===== src/rtl/interrupt_sequencer_pkg.sv =====
// Shared constants, state encoding and vector address helper for the
// interrupt entry sequencer.
package interrupt_sequencer_pkg;

  localparam logic [15:0] IVT_BASE  = 16'hFF80;
  localparam logic [5:0]  IVT_RESET = 6'd63;
  localparam logic [5:0]  IDX_RESET = IVT_RESET;
  localparam logic [5:0]  NMI_MIN   = 6'd62;

  typedef enum logic [2:0] {
    ST_IDLE     = 3'd0,
    ST_RST_HOLD = 3'd1,
    ST_PUSH_PC  = 3'd2,
    ST_PUSH_SR  = 3'd3,
    ST_VEC_RD   = 3'd4,
    ST_VEC_LD   = 3'd5
  } state_t;

  function automatic logic [15:0] vec_addr(input logic [5:0] idx);
    return IVT_BASE + {9'd0, idx, 1'b0};
  endfunction

endpackage


===== src/rtl/interrupt_sequencer.sv =====
// CPU-side interrupt acceptance and MSP430-style entry sequence:
// push PC, push SR, clear SR, fetch vector, load PC. Also owns the reset vector fetch.
module interrupt_sequencer
  import interrupt_sequencer_pkg::*;
(
  input  logic        MCLK,
  input  logic        RSTn,
  input  logic        IntReq,
  input  logic [5:0]  IntAddr,
  input  logic        GIE,
  input  logic        InstrBoundary,
  input  logic [15:0] SPin,
  input  logic [15:0] PCin,
  input  logic [15:0] SRin,
  input  logic [15:0] MDBin,
  output logic [15:0] MAB,
  output logic [15:0] MDBout,
  output logic        MW,
  output logic        MR,
  output logic [15:0] SPout,
  output logic        SPload,
  output logic [15:0] PCout,
  output logic        PCload,
  output logic        SRclr,
  output logic        INTACK,
  output logic        Busy,
  output state_t      dbg_state_o
);

  state_t     state_q, state_d;
  logic [5:0] idx_q, idx_d;
  logic       rst_req;
  logic       accept;

  // A reset request wins over everything, in any state.
  assign rst_req = IntReq && (IntAddr == IDX_RESET);
  assign accept  = InstrBoundary && IntReq && (GIE || (IntAddr >= NMI_MIN))
                   && (IntAddr != IDX_RESET);

  always_comb begin
    state_d = state_q;
    idx_d   = idx_q;
    case (state_q)
      ST_IDLE: begin
        if (accept) begin
          state_d = ST_PUSH_PC;
          idx_d   = IntAddr;
        end
      end
      ST_RST_HOLD: state_d = ST_VEC_RD;
      ST_PUSH_PC:  state_d = ST_PUSH_SR;
      ST_PUSH_SR:  state_d = ST_VEC_RD;
      ST_VEC_RD:   state_d = ST_VEC_LD;
      ST_VEC_LD:   state_d = ST_IDLE;
      default:     state_d = ST_RST_HOLD;
    endcase
    if (rst_req) begin
      state_d = ST_RST_HOLD;
      idx_d   = IDX_RESET;
    end
  end

  always_ff @(posedge MCLK or negedge RSTn) begin
    if (!RSTn) begin
      state_q <= ST_RST_HOLD;
      idx_q   <= IDX_RESET;
    end else begin
      state_q <= state_d;
      idx_q   <= idx_d;
    end
  end

  // SP is always pre-decremented by 2; odd bit passes through untouched.
  assign SPout       = SPin - 16'd2;
  assign PCout       = MDBin;
  assign Busy        = (state_q != ST_IDLE);
  assign dbg_state_o = state_q;

  always_comb begin
    MAB    = '0;
    MDBout = '0;
    MW     = 1'b0;
    MR     = 1'b0;
    SPload = 1'b0;
    PCload = 1'b0;
    SRclr  = 1'b0;
    INTACK = 1'b0;
    case (state_q)
      ST_RST_HOLD: SRclr = 1'b1;
      ST_PUSH_PC: begin
        MAB    = SPin - 16'd2;
        MDBout = PCin;
        MW     = 1'b1;
        SPload = 1'b1;
      end
      ST_PUSH_SR: begin
        MAB    = SPin - 16'd2;
        MDBout = SRin;
        MW     = 1'b1;
        SPload = 1'b1;
      end
      ST_VEC_RD: begin
        MAB    = vec_addr(idx_q);
        MR     = 1'b1;
        SRclr  = 1'b1;
        INTACK = (idx_q != IDX_RESET);
      end
      ST_VEC_LD: PCload = 1'b1;
      default: ;
    endcase
    // Suppress strobes in the cycle a reset request arrives: no partial write.
    if (rst_req) begin
      MW     = 1'b0;
      MR     = 1'b0;
      SPload = 1'b0;
      PCload = 1'b0;
      INTACK = 1'b0;
    end
  end

endmodule


===== config.mk =====
export PLATFORM = ihp-sg13g2
export DESIGN_NAME = interrupt_sequencer
export DESIGN_NICKNAME = d
export VERILOG_FILES = /design/src/rtl/interrupt_sequencer_pkg.sv /design/src/rtl/interrupt_sequencer.sv
export SDC_FILE = /design/constraint.sdc
export NUM_CORES = 1
export LEC_CHECK = 0
export ABC_AREA = 1
export BUFFER_PORTS_ARGS = -buffer_cell sg13g2_buf_2
export CAP_MARGIN = 25
export CORE_AREA = 22 22 94 97
export CTS_BUF_LIST = sg13g2_buf_4
export CTS_CLUSTER_SIZE = 8
export DETAILED_ROUTE_END_ITERATION = 7
export DIE_AREA = 0 0 116 119
export PLACE_DENSITY = 0.89
export REMOVE_ABC_BUFFERS = 1
export SYNTH_ARGS = -nofsm -noshare
export SYNTH_HDL_FRONTEND = slang
export SYNTH_SLANG_ARGS = --single-unit

===== constraint.sdc =====
create_clock -name MCLK -period 3.2 [get_ports MCLK]
set_input_delay 0.32 -clock MCLK [delete_from_list [all_inputs] [get_ports MCLK]]
set_output_delay 0.32 -clock MCLK [all_outputs]
set_load 0.01 [all_outputs]

### Word level (Yosys, flattened, before mapping)

Index checks and enable logic that the tools add are counted.
Widths: inputs -> output; s select.

| operators by class | value |
|---|---|
| add/subtract/negate cells | 2 |
| $lt $le $gt $ge | 1 |
| eq/ne operators | 9 |
| multiplexer cells | 17 |
| reductions and logical operators | 13 |

Operator list:

| kind | number |
|---|---|
| $pmux 16 s2 | 2 |
| $mux 6 | 3 |
| $sub 16x2->16 const B | 1 |
| $pmux 3 s5 | 1 |
| $ne 6x6->1 const B | 2 |
| $add 8x8->9 const A | 1 |
| $mux 1 | 9 |
| $eq 3x2->1 const B | 2 |
| $eq 3x3->1 const B | 2 |
| $eq 6x6->1 const B | 1 |
| $ge 6x6->1 const B | 1 |
| $mux 3 | 2 |
| $reduce_or 2->1 | 3 |
| $logic_and 1x1->1 | 4 |
| $reduce_bool 2->1 | 2 |
| $eq 3x1->1 const B | 1 |
| $logic_not 3->1 | 1 |
| $ne 3x3->1 const B | 1 |
| $reduce_bool 3->1 | 1 |
| $reduce_and 2->1 | 1 |
| $logic_or 1x1->1 | 1 |

| storage, ports and cells | value |
|---|---|
| register bits after elaboration | 9 |
| bits of input ports | 75 |
| output and inout bits | 74 |
| logic and storage cells | 44 |

### Depth between registers and ports, before layout

Gate-level depths: netlist of run 1.

| depth | value |
|---|---|
| depth after elaboration | 7 |
| gate-level depth with buffers | 10 |
| depth with buffers taken out | 10 |

### Worst setup path after synthesis of run 1

No wires, ideal clock.

| path | value |
|---|---|
| kind | input port to output port |
| start | in SPin[1] |
| end | out MAB[13] |
| arrival | 1.464 ns |
| data required time | 2.880 ns |
| slack | 1.416 ns |
| stages | 7 |
| path buffers | 0 |
| cell sequence | nor2_2 nand4_1 nor3_2 nand4_1 nor3_2 xnor2_1 a21o_1 |

| between the ends | value |
|---|---|
| longest elaborated chain between the ends | 2 |

Ends and longest elaborated chain:

| item | RTL line | source |
|---|---|---|
| start: declaration | interrupt_sequencer.sv:12 | `input logic [15:0] SPin,` |
| $sub 16x2->16 | -- |  |
| named net SPout[13] | interrupt_sequencer.sv:20 | `output logic [15:0] SPout,` |
| $pmux 16 s2 | interrupt_sequencer.sv:88 | `case (state_q)` |
| end: declaration | interrupt_sequencer.sv:16 | `output logic [15:0] MAB,` |

The timed path passes the listed nets, and every way through them passes these cells.

### Worst setup path after layout of run 1

| path | value |
|---|---|
| start | in SPin[1] |
| end | out MAB[15] |

| between the ends | value |
|---|---|
| longest elaborated chain between the ends | 2 |

Ends and longest elaborated chain:

| item | RTL line |
|---|---|
| $sub 16x2->16 | interrupt_sequencer.sv:91, interrupt_sequencer.sv:97 |
| $pmux 16 s2 | interrupt_sequencer.sv:88 |

Every way passes these cells.

==> results.yml, run 1 <==
run_status:
  status: "finished, final reports clean"
global_routing:
  grt_pass1_wl_mm: 10.3
  grt_max_degree: 9
  grt_overflow: 0
  grt_pass1_vias: 1413
  globalRouteTotalUtil_pct: 6.94
  antenna_found_initial: 0
routing:
  wirelength_mm: 7.41
  firstDrtPassIters: 4
  vias: 1541
  wl_per_cell_um: 24.3
  ant_nets: 0
  drc: 0
  drt_iter0_drc: 49
  vias_per_cell: 5.05
yosys:
  synthMuxAreaShare_pct: 0
  netlist_instances: 197
  ys_seq_area_share_pct: 22.3
  synth_comb_area_leader: "simple AND/OR/NAND/NOR gates"
  yosys.area_share.simple_pct: 31.6
  synth-xor-area-share_pct: 5.88
  yosys_warnings: 1
  synth.ff_latch_count: 9
  ys_types: 19
  synth_compound_area_share_pct: 21.2
  syn_area_mm2: 0.00197
  synth.avg_cell_area_um2: 10.0
setup_path:
  cp_slowest_stage_delay_ps: 290
  crit_start: "SPin[1]"
  cp.depth: 11
  path_cells: "buf_2 > nor2_2 > nand4_1 > nor3_2 > nand4_1 > nor3_2 > nand3_1 > nand2b_1 > nand3_1 > nand2_1 > buf_2"
  required_ps: 2880
  crit_fanout: 5
  critical-path-top-delay-family: "simple AND/OR/NAND/NOR gates"
  crit_buf_inv: 2
  cp-start-kind: "input pin"
  r2r_slack_ps: 2110
  path_class: "input pin to output pin"
  endpoint: "MAB[15]"
  cpMaxStageDelayCell: "nand4_1"
  cp-end-kind: "output pin"
  reg2reg_depth: 8
  worst_r2r_endpoint: "idx_q[4]$_DFFE_PN1P_"
  r2r_start: "dbg_state_o[0]$_DFFE_PN1P_"
  cp.arrival_ps: 1910
floorplan:
  start_util_pct: 38.4
  die_h_um: 119
  die_width_um: 116
  dieArea_mm2: 0.0138
  tap-cell-count: 0
  fp.coreArea_mm2: 0.00514
  ios: 149
  fp-row-count: 19
place:
  place_inst: 301
  numPortBuffers: 116
  gp_congestion: 0.612
  place_ws_ps: 1000
  dp_hpwl_mm: 6.68
timing:
  final-setup-viol-count: 0
  hold_viol: 0
  rsz0062_at_grt: "false"
  maxSlewViolCount: 0
  drv_fanout: 0
  fin_ws_ps: 970
  period_share_pct: 69.7
  worstMarginPinSlew_ps: 274
  slew_headroom_pct: 89.1
  min_period_ps: 2230
  timing.fmax_ghz: 0.449
  fin_tns_setup_ps: 0
  skew_ps: 0.352
finish:
  fin_nets: 381
  areaGrowthSynthToFinish_pct: 51.4
  diodes: 0
  nFillCells: 319
  drive_above_1_share_pct: 40.3
  final_cells: 305
clock_tree:
  cts_buffer_depth: 2
  cts_sinks: 9
  clk_latency_ps: 160
  cts_resized: 0
  holdBufCountCts: 0
  clockRootBuffer: "buf_4"
  post_cts.repair.setup_buffers: 0
  cts.htree.levels: 1
  clk_pin_slew_worst_paths_ps: 30
  cts_tree: "done"
  numCtsBuffers: 3
job:
  maxCapViolCount: 0
hold_path:
  hp-class: "input pin to flip-flop"
  min_from: "IntAddr[1]"
power:
  p_per_area_mw_per_mm2: 266
  leakagePower_nw: 151
  peakVddDrop_uv: 14800
[cells in the final DEF (no fill, tap or decap)]
cell type / n
nor3_1: 4
nand3_1: 4
nor2_1: 16
and2_1: 2
nor2b_1: 1
buf_4: 3
o21ai_1: 28
nor3_2: 2
dfrbpq_1: 9
nand2_1: 36
nor2_2: 2
xnor2_1: 8
nor4_1: 1
nand4_1: 3
a21oi_1: 7
and3_1: 1
nand2b_1: 4
buf_1: 11
a21o_1: 8
inv_1: 39
buf_2: 116
[where the power goes]
part | internal, mW | total [mW] | switching [mW]
registers | 0.227 | 0.256 | 0.0289
clock network | 0.0352 | 0.0580 | 0.0227
logic | 0.214 | 0.480 | 0.266
[synth_stat cells]
cell type	number	area, um2
a21o_1	8	102
a21oi_1	7	63.5
and2_1	2	18.1
and3_1	1	12.7
buf_1	23	167
dfrbpq_1	9	441
inv_1	38	207
nand2_1	36	261
nand2b_1	4	36.3
nand3_1	4	36.3
nand4_1	3	32.7
nor2_1	16	116
nor2_2	2	21.8
nor2b_1	1	9.07
nor3_1	4	36.3
nor3_2	2	32.7
nor4_1	1	10.9
o21ai_1	28	254
xnor2_1	8	116
[logic make-up (layout without fill, tap and decap cells)]
kind of cell | Yosys count | after routing
flops | 9 | 9
xor+xnor | 8 | 8
simple gates | 76 | 76
compound gates | 43 | 43
buf+inv | 61 | 169
[through the flow]
| stage | cell area (um2) | power [mW] | utilization [%] | hold slack [ps] |
|---|---|---|---|---|
| floorplan | 1810 | 0.481 | - | 292 |
| global placement | 2940 | 0.735 | 57.2 | 304 |
| detailed placement | 2940 | 0.745 | 57.2 | 305 |
| CTS | 2990 | 0.805 | 58.2 | 292 |
| global route | 2990 | 0.858 | 58.2 | 293 |
| finish | 2990 | 0.794 | 58.2 | 293 |
[area by class of cell]
class                           count  area, um2  share of cell area (%)
Multi-Input combinational cell    127       1160                    38.8
Timing Repair Buffer              127       1130                    37.9
Clock buffer                        3       43.5                    1.46
Clock inverter                      1       5.44                   0.182
Sequential cell                     9        441                    14.8
Inverter                           38        207                    6.92
[worst register-to-register path, stage by stage (launching register included)]
cell and delay (ps):
dfrbpq_1 210, inv_1 70, nor2_1 70, inv_1 50
nor2_1 90, a21o_1 180, buf_1 170, nor2_1 60
a21oi_1 70
[registers in the layout, indices dropped and copies added (netlist names)]
signal	flops
dbg_state_o	3
idx_q	6
[routing by layer]
metal	vias up	wire (um)	GRT usage, %
Metal2	697	4320	18.8
Metal5	-	0	0
Metal1	820	-	-
Metal4	0	78	0
Metal3	24	3010	10.2
[how the worst min path moves through the flow]
stage / endpoint / slack [ps] / cells after the start
global placement: idx_q[1]$_DFFE_PN1P_ / 300 / 2
finish: idx_q[1]$_DFFE_PN1P_ / 290 / 2
floorplan: idx_q[3]$_DFFE_PN1P_ / 290 / 2
global route: idx_q[1]$_DFFE_PN1P_ / 290 / 2
detailed placement: idx_q[1]$_DFFE_PN1P_ / 310 / 2
CTS: idx_q[1]$_DFFE_PN1P_ / 290 / 2
Note: power is estimated with default switching activity, not from simulation.
==> run 2, diff against run 1 <==
--- a/config.mk
+++ b/config.mk
@@ -5,15 +5,15 @@
 export SDC_FILE = /design/constraint.sdc
 export NUM_CORES = 1
 export LEC_CHECK = 0
-export ABC_AREA = 1
+export ABC_AREA = 0
 export BUFFER_PORTS_ARGS = -buffer_cell sg13g2_buf_2
 export CAP_MARGIN = 25
-export CORE_AREA = 22 22 94 97
+export CORE_AREA = 22 22 103 106
 export CTS_BUF_LIST = sg13g2_buf_4
 export CTS_CLUSTER_SIZE = 8
 export DETAILED_ROUTE_END_ITERATION = 7
-export DIE_AREA = 0 0 116 119
-export PLACE_DENSITY = 0.89
+export DIE_AREA = 0 0 125 128
+export PLACE_DENSITY = 0.79
 export REMOVE_ABC_BUFFERS = 1
 export SYNTH_ARGS = -nofsm -noshare
 export SYNTH_HDL_FRONTEND = slang
==> constraint.sdc (replaced) <==
create_clock -name MCLK -period 1.95 [get_ports MCLK]
set_input_delay 0.195 -clock MCLK [delete_from_list [all_inputs] [get_ports MCLK]]
set_output_delay 0.195 -clock MCLK [all_outputs]
set_load 0.01 [all_outputs]
==> run 2 against run 1 <==
Register-to-register slack got worse by 1400 ps; clock power increased by 64%; die area increased by 16%; sequential share of layout area decreased by 0.85 points; critical path type unchanged.
==> results.yml, run 2 <==
run_status:
  status: "finished, final reports clean"
place:
  numPortBuffers: 116
  gp_congestion: 0.612
  dp_hpwl_mm: 7.01
setup_path:
  path_cells: "buf_2 > or4_1 > buf_1 > nor4_2 > xnor2_1 > o21ai_1 > buf_2"
  cp_slowest_stage_delay_ps: 260
  cpMaxStageDelayCell: "or4_1"
  cp-start-kind: "input pin"
  crit_top_cell: "buf_2"
  cp-end-kind: "output pin"
  cp.arrival_ps: 1290
  required_ps: 1750
  reg2reg_depth: 5
  path_class: "input pin to output pin"
  crit_fanout: 7
clock_tree:
  cts_buffer_depth: 2
  numCtsBuffers: 3
  cts_resized: 0
  clk_latency_ps: 160
  holdBufCountCts: 0
  clk_pin_slew_worst_paths_ps: 30
  cts.htree.levels: 1
  cts_sinks: 9
  cts_tree: "done"
  post_cts.repair.setup_buffers: 0
  clockRootBuffer: "buf_4"
yosys:
  synth_top_cell_by_area: "dfrbpq_1"
  ys.flop_type: "dfrbpq_1"
  synth_common_cells: "nand2_1 (43), buf_1 (28), a21oi_1 (20), inv_1 (19), o21ai_1 (18)"
  ys_types: 25
  ys_top_cells_by_area: "dfrbpq_1 (20%), nand2_1 (14%), buf_1 (9.3%), a21oi_1 (8.3%), o21ai_1 (7.5%)"
  netlist_instances: 203
  synth_top_area_share_pct: 20.1
  syn_area_mm2: 0.00219
  synth.ff_latch_count: 9
  yosys_warnings: 1
  yosysMostFrequentCell: "nand2_1"
  ys_seq_area_share_pct: 20.1
  synth.avg_cell_area_um2: 10.8
power:
  leakagePower_nw: 235
  power_mw: 1.26
  p_sw_share_pct: 39.2
  seq_power_share_pct: 32.3
  p_sw_uw: 492
  p_comb_share_pct: 60.2
  p_per_area_mw_per_mm2: 396
  peakVddDrop_uv: 4480
  internal_power_uw: 763
  power_frac_clock_pct: 7.6
timing:
  min_period_ps: 1480
  fin_tns_setup_ps: 0
  worstMarginPinSlew_ps: 406
  maxSlewViolCount: 0
  hold_viol: 0
  final-setup-viol-count: 0
  slew_headroom_pct: 83.8
  rsz0062_at_grt: "false"
  timing.fmax_ghz: 0.674
  drv_fanout: 0
  period_share_pct: 76.1
  skew_ps: 1.92
routing:
  wl_per_cell_um: 25.7
  metal2_length_mm: 4.49
  wirelength_mm: 7.90
  drt_iter0_drc: 58
  wl_metal4_um: 67
  wl_metal3_mm: 3.34
  firstDrtPassIters: 4
  ant_nets: 0
  vias: 1637
  drc: 0
  vias_per_cell: 5.31
global_routing:
  globalRouteTotalUtil_pct: 6.54
  grt_max_degree: 9
  antenna_found_initial: 0
  grt_overflow: 0
  grt_pass1_wl_mm: 11.6
  grt_pass1_vias: 1728
floorplan:
  die_h_um: 128
  tap-cell-count: 0
  ios: 149
  dieArea_mm2: 0.0160
  start_util_pct: 32.6
  die_width_um: 125
  fp.coreArea_mm2: 0.00671
  fp-row-count: 22
finish:
  drive_above_1_share_pct: 39.3
  largest_register_ffs: 6
  diodes: 0
  areaGrowthSynthToFinish_pct: 44.9
  nFillCells: 443
  regMostFlops: "idx_q"
  layout_common_cells: "buf_2 (117), nand2_1 (43), inv_1 (20), a21oi_1 (20), o21ai_1 (18)"
  final_common_cell: "buf_2"
  fin_nets: 384
hold_path:
  hp-class: "input pin to async pin"
job:
  maxCapViolCount: 0
[run 2: layer usage]
layer   share of wire, %  global-route usage (%)  vias to the layer above
Metal5                 0                       0                        -
Metal4              0.85                   0.153                        0
Metal3                42                    9.65                       10
Metal2                57                    17.5                      760
Metal1                 -                       -                      867
[run 2: worst max-delay path, delay by kind of cell]
family | cells | cell delay (ps)
AND/OR/NAND/NOR | 2 | 510
buffers and inverters | 3 | 350
XOR/XNOR | 1 | 140
AO/OA/AOI/OAI | 1 | 110
[run 2: stage by stage]
stage,hold slack [ps],utilization [%],cells,worst slack (ps),instance area (um2)
global route,186,47.3,308,330,3170
floorplan,292,-,172,696,1950
finish,195,47.3,308,466,3170
global placement,323,46.6,304,517,3120
detailed placement,325,46.6,304,475,3120
CTS,191,47.3,308,436,3170
[run 2: layout make-up]
cell class	instances	area (um2)	area share, %
multi-input combinational	144	1410	44.4
timing repair buffer	132	1170	36.9
sequential	9	441	13.9
inverter	19	103	3.26
clock buffer	3	43.5	1.37
clock inverter	1	5.44	0.172
[run 2: power by group through the flow]
stage | sequential (mW) | clock (mW) | combinational [mW]
final | 0.405 | 0.0950 | 0.755
after global routing | 0.416 | 0.108 | 0.837
after CTS | 0.408 | 0.0971 | 0.766
after detailed placement | 0.410 | 0 | 0.762
after global placement | 0.409 | 0 | 0.752
after floorplan | 0.426 | 0 | 0.343
[run 2: cells by family after synthesis]
| group | share of synthesized area [%] |
|---|---|
| muxes | 4.98 |
| and+or+nand+nor | 33.9 |
| buffers and inverters | 15.5 |
| xor gates and xnor gates | 7.96 |
| AOI/OAI and AO/OA | 17.5 |
| DFF | 20.1 |
[run 2: worst paths after layout]
kind | start | to | slack, ps
min in group MCLK | IntAddr[1] | idx_q[1]$_DFFE_PN1P_ | 250
max reg2reg | dbg_state_o[2]$_DFFE_PN0P_ | idx_q[5]$_DFFE_PN1P_ | 700
max | SPin[1] | MAB[14] | 470
min reg2reg | idx_q[4]$_DFFE_PN1P_ | idx_q[4]$_DFFE_PN1P_ | 330
min | RSTn | idx_q[1]$_DFFE_PN1P_ | 190
max in group asynchronous | RSTn | idx_q[4]$_DFFE_PN1P_ | 1490
==> run 3, diff against run 2 <==
--- a/config.mk
+++ b/config.mk
@@ -8,12 +8,12 @@
 export ABC_AREA = 0
 export BUFFER_PORTS_ARGS = -buffer_cell sg13g2_buf_2
 export CAP_MARGIN = 25
-export CORE_AREA = 22 22 103 106
+export CORE_AREA = 22 22 98 101
 export CTS_BUF_LIST = sg13g2_buf_4
 export CTS_CLUSTER_SIZE = 8
 export DETAILED_ROUTE_END_ITERATION = 7
-export DIE_AREA = 0 0 125 128
-export PLACE_DENSITY = 0.79
+export DIE_AREA = 0 0 120 123
+export PLACE_DENSITY = 0.85
 export REMOVE_ABC_BUFFERS = 1
 export SYNTH_ARGS = -nofsm -noshare
 export SYNTH_HDL_FRONTEND = slang
==> constraint.sdc (replaced) <==
create_clock -name MCLK -period 1.43 [get_ports MCLK]
set_input_delay 0.143 -clock MCLK [delete_from_list [all_inputs] [get_ports MCLK]]
set_output_delay 0.143 -clock MCLK [all_outputs]
set_load 0.01 [all_outputs]
==> run 3 against run 2 <==
Clock skew decreased by 1.4 ps; utilization increased by 8.1 points; worst setup slack got worse by 330 ps; global-route usage increased by 0.37 points; die area decreased by 7.8%; critical endpoint is now MAB[11].
==> results.yml, run 3 (synthesis gave the netlist of run 2 again) <==
place:
  numPortBuffers: 116
  gp_congestion: 0.575
  dp_hpwl_mm: 6.89
  placed_area_mm2: 0.00312
timing:
  slew_headroom_pct: 82.5
  min_period_ps: 1300
  maxSlewViolCount: 0
  hold-worst-slack_ps: 141
  worstMarginPinSlew_ps: 438
  fin_tns_setup_ps: 0
  period_share_pct: 90.7
  skew_ps: 0.509
  final-setup-viol-count: 0
  drv_fanout: 0
  hold_viol: 0
  rsz0062_at_grt: "false"
  timing.fmax_ghz: 0.771
setup_path:
  worst_r2r_endpoint: "idx_q[4]$_DFFE_PN1P_"
  cp-start-kind: "input pin"
  path_class: "input pin to output pin"
  r2r_start: "dbg_state_o[0]$_DFFE_PN1P_"
  r2r_slack_ps: 240
  required_ps: 1290
  reg2reg_depth: 4
  cpMaxStageDelayCell: "or4_1"
  cp-end-kind: "output pin"
  crit_top_cell: "buf_2"
  path_cells: "buf_2 > or4_1 > buf_1 > nor4_1 > xnor2_1 > o21ai_1 > buf_2"
  cp.arrival_ps: 1150
  crit_fanout: 8
  cp_slowest_stage_delay_ps: 310
routing:
  firstDrtPassIters: 4
  wl_per_cell_um: 25.4
  drt_iter0_drc: 67
  metal2_length_mm: 4.53
  vias: 1608
  vias_per_cell: 5.22
  wl_metal4_um: 65
  ant_nets: 0
  wirelength_mm: 7.82
  drc: 0
  wl_metal3_mm: 3.23
clock_tree:
  clk_latency_ps: 160
  clockRootBuffer: "buf_4"
  cts_buffer_depth: 2
  cts_sinks: 9
  cts_tree: "done"
  clk_pin_slew_worst_paths_ps: 30
  cts.htree.levels: 1
  numCtsBuffers: 3
floorplan:
  ios: 149
  start_util_pct: 38.2
  fp.coreArea_mm2: 0.00573
  fp-row-count: 20
  tap-cell-count: 0
  dieArea_mm2: 0.0148
  die_width_um: 120
  die_h_um: 123
power:
  power_mw: 1.72
  p_per_area_mw_per_mm2: 541
  peakVddDrop_uv: 3640
  leakagePower_nw: 175
global_routing:
  grt_max_degree: 9
  grt_pass1_wl_mm: 11.2
  grt-busiest-layer: "Metal2"
  grtUsagemetal3_pct: 9.68
  use_metal2_pct: 19.0
  grt_pass1_vias: 1583
  antenna_found_initial: 0
  globalRouteTotalUtil_pct: 6.92
  gr-usage-metal4_pct: 0
  grt_overflow: 0
finish:
  layout_common_cells: "buf_2 (116), nand2_1 (43), inv_1 (20), a21oi_1 (20), o21ai_1 (18)"
  areaGrowthSynthToFinish_pct: 45.1
  fin_nets: 384
  largest_register_ffs: 6
  regMostFlops: "idx_q"
  diodes: 0
  final_common_cell: "buf_2"
  final_area_mm2: 0.00318
  drive_above_1_share_pct: 39.3
  utilization_pct: 55.4
hold_path:
  hp-class: "input pin to async pin"
run_status:
  status: "finished, final reports clean"
job:
  maxCapViolCount: 0
==> run 3: per-layer routing <==
metal | part of all wire (%) | vias up
Metal4 | 0.83 | 0
Metal2 | 58 | 722
Metal3 | 41 | 18
Metal5 | 0 | -
Metal1 | - | 868
==> run 3: cell type report <==
type                            count  area (um2)
Clock buffer                        3        43.5
Clock inverter                      1        5.44
Fill cell                         360        2560
Inverter                           19         103
Multi-Input combinational cell    144        1410
Sequential cell                     9         441
Timing Repair Buffer              132        1170
==> run 3: repair_timing <==
action / CTS / global route
resized for setup: 0 / 1
hold buffers: 0 / 0
endpoints found under the hold margin: 0 / 0
endpoints found under the setup margin: 0 / 2
setup buffers: 0 / 0
==> run 3: worst max-delay path: cells and delay by family <==
kind            cells  cell delay, ps
compound gates      1             100
xor+xnor            1             120
buf+inv             3             320
simple gates        2             470
==> run 3: worst max path at each step <==
| stage | start | to | slack, ps | depth (start not counted) |
|---|---|---|---|---|
| after floorplan | dbg_state_o[0]$_DFFE_PN1P_ | idx_q[0]$_DFFE_PN1P_ | 190 | 4 |
| after global placement | SPin[1] | MAB[11] | 160 | 7 |
| after detailed placement | SPin[1] | MAB[11] | 140 | 7 |
| after CTS | dbg_state_o[1]$_DFFE_PN0P_ | MDBout[6] | 80 | 6 |
| after global routing | SPin[1] | MAB[11] | 10 | 7 |
| final | SPin[1] | MAB[11] | 130 | 7 |
==> run 3: stage by stage <==
step | std cells | setup slack (ps)
2_1_floorplan | 172 | 194
3_3_place_gp | 304 | 158
3_5_place_dp | 304 | 141
4_1_cts | 308 | 85.0
5_1_grt | 308 | 9.86
6_report | 308 | 134
==> run 3: report_power, final <==
group          total [mW]  switching (mW)  internal (mW)
combinational        1.03           0.563          0.464
sequential          0.563          0.0647          0.498
clock               0.129          0.0502         0.0787
total                1.72           0.678           1.04
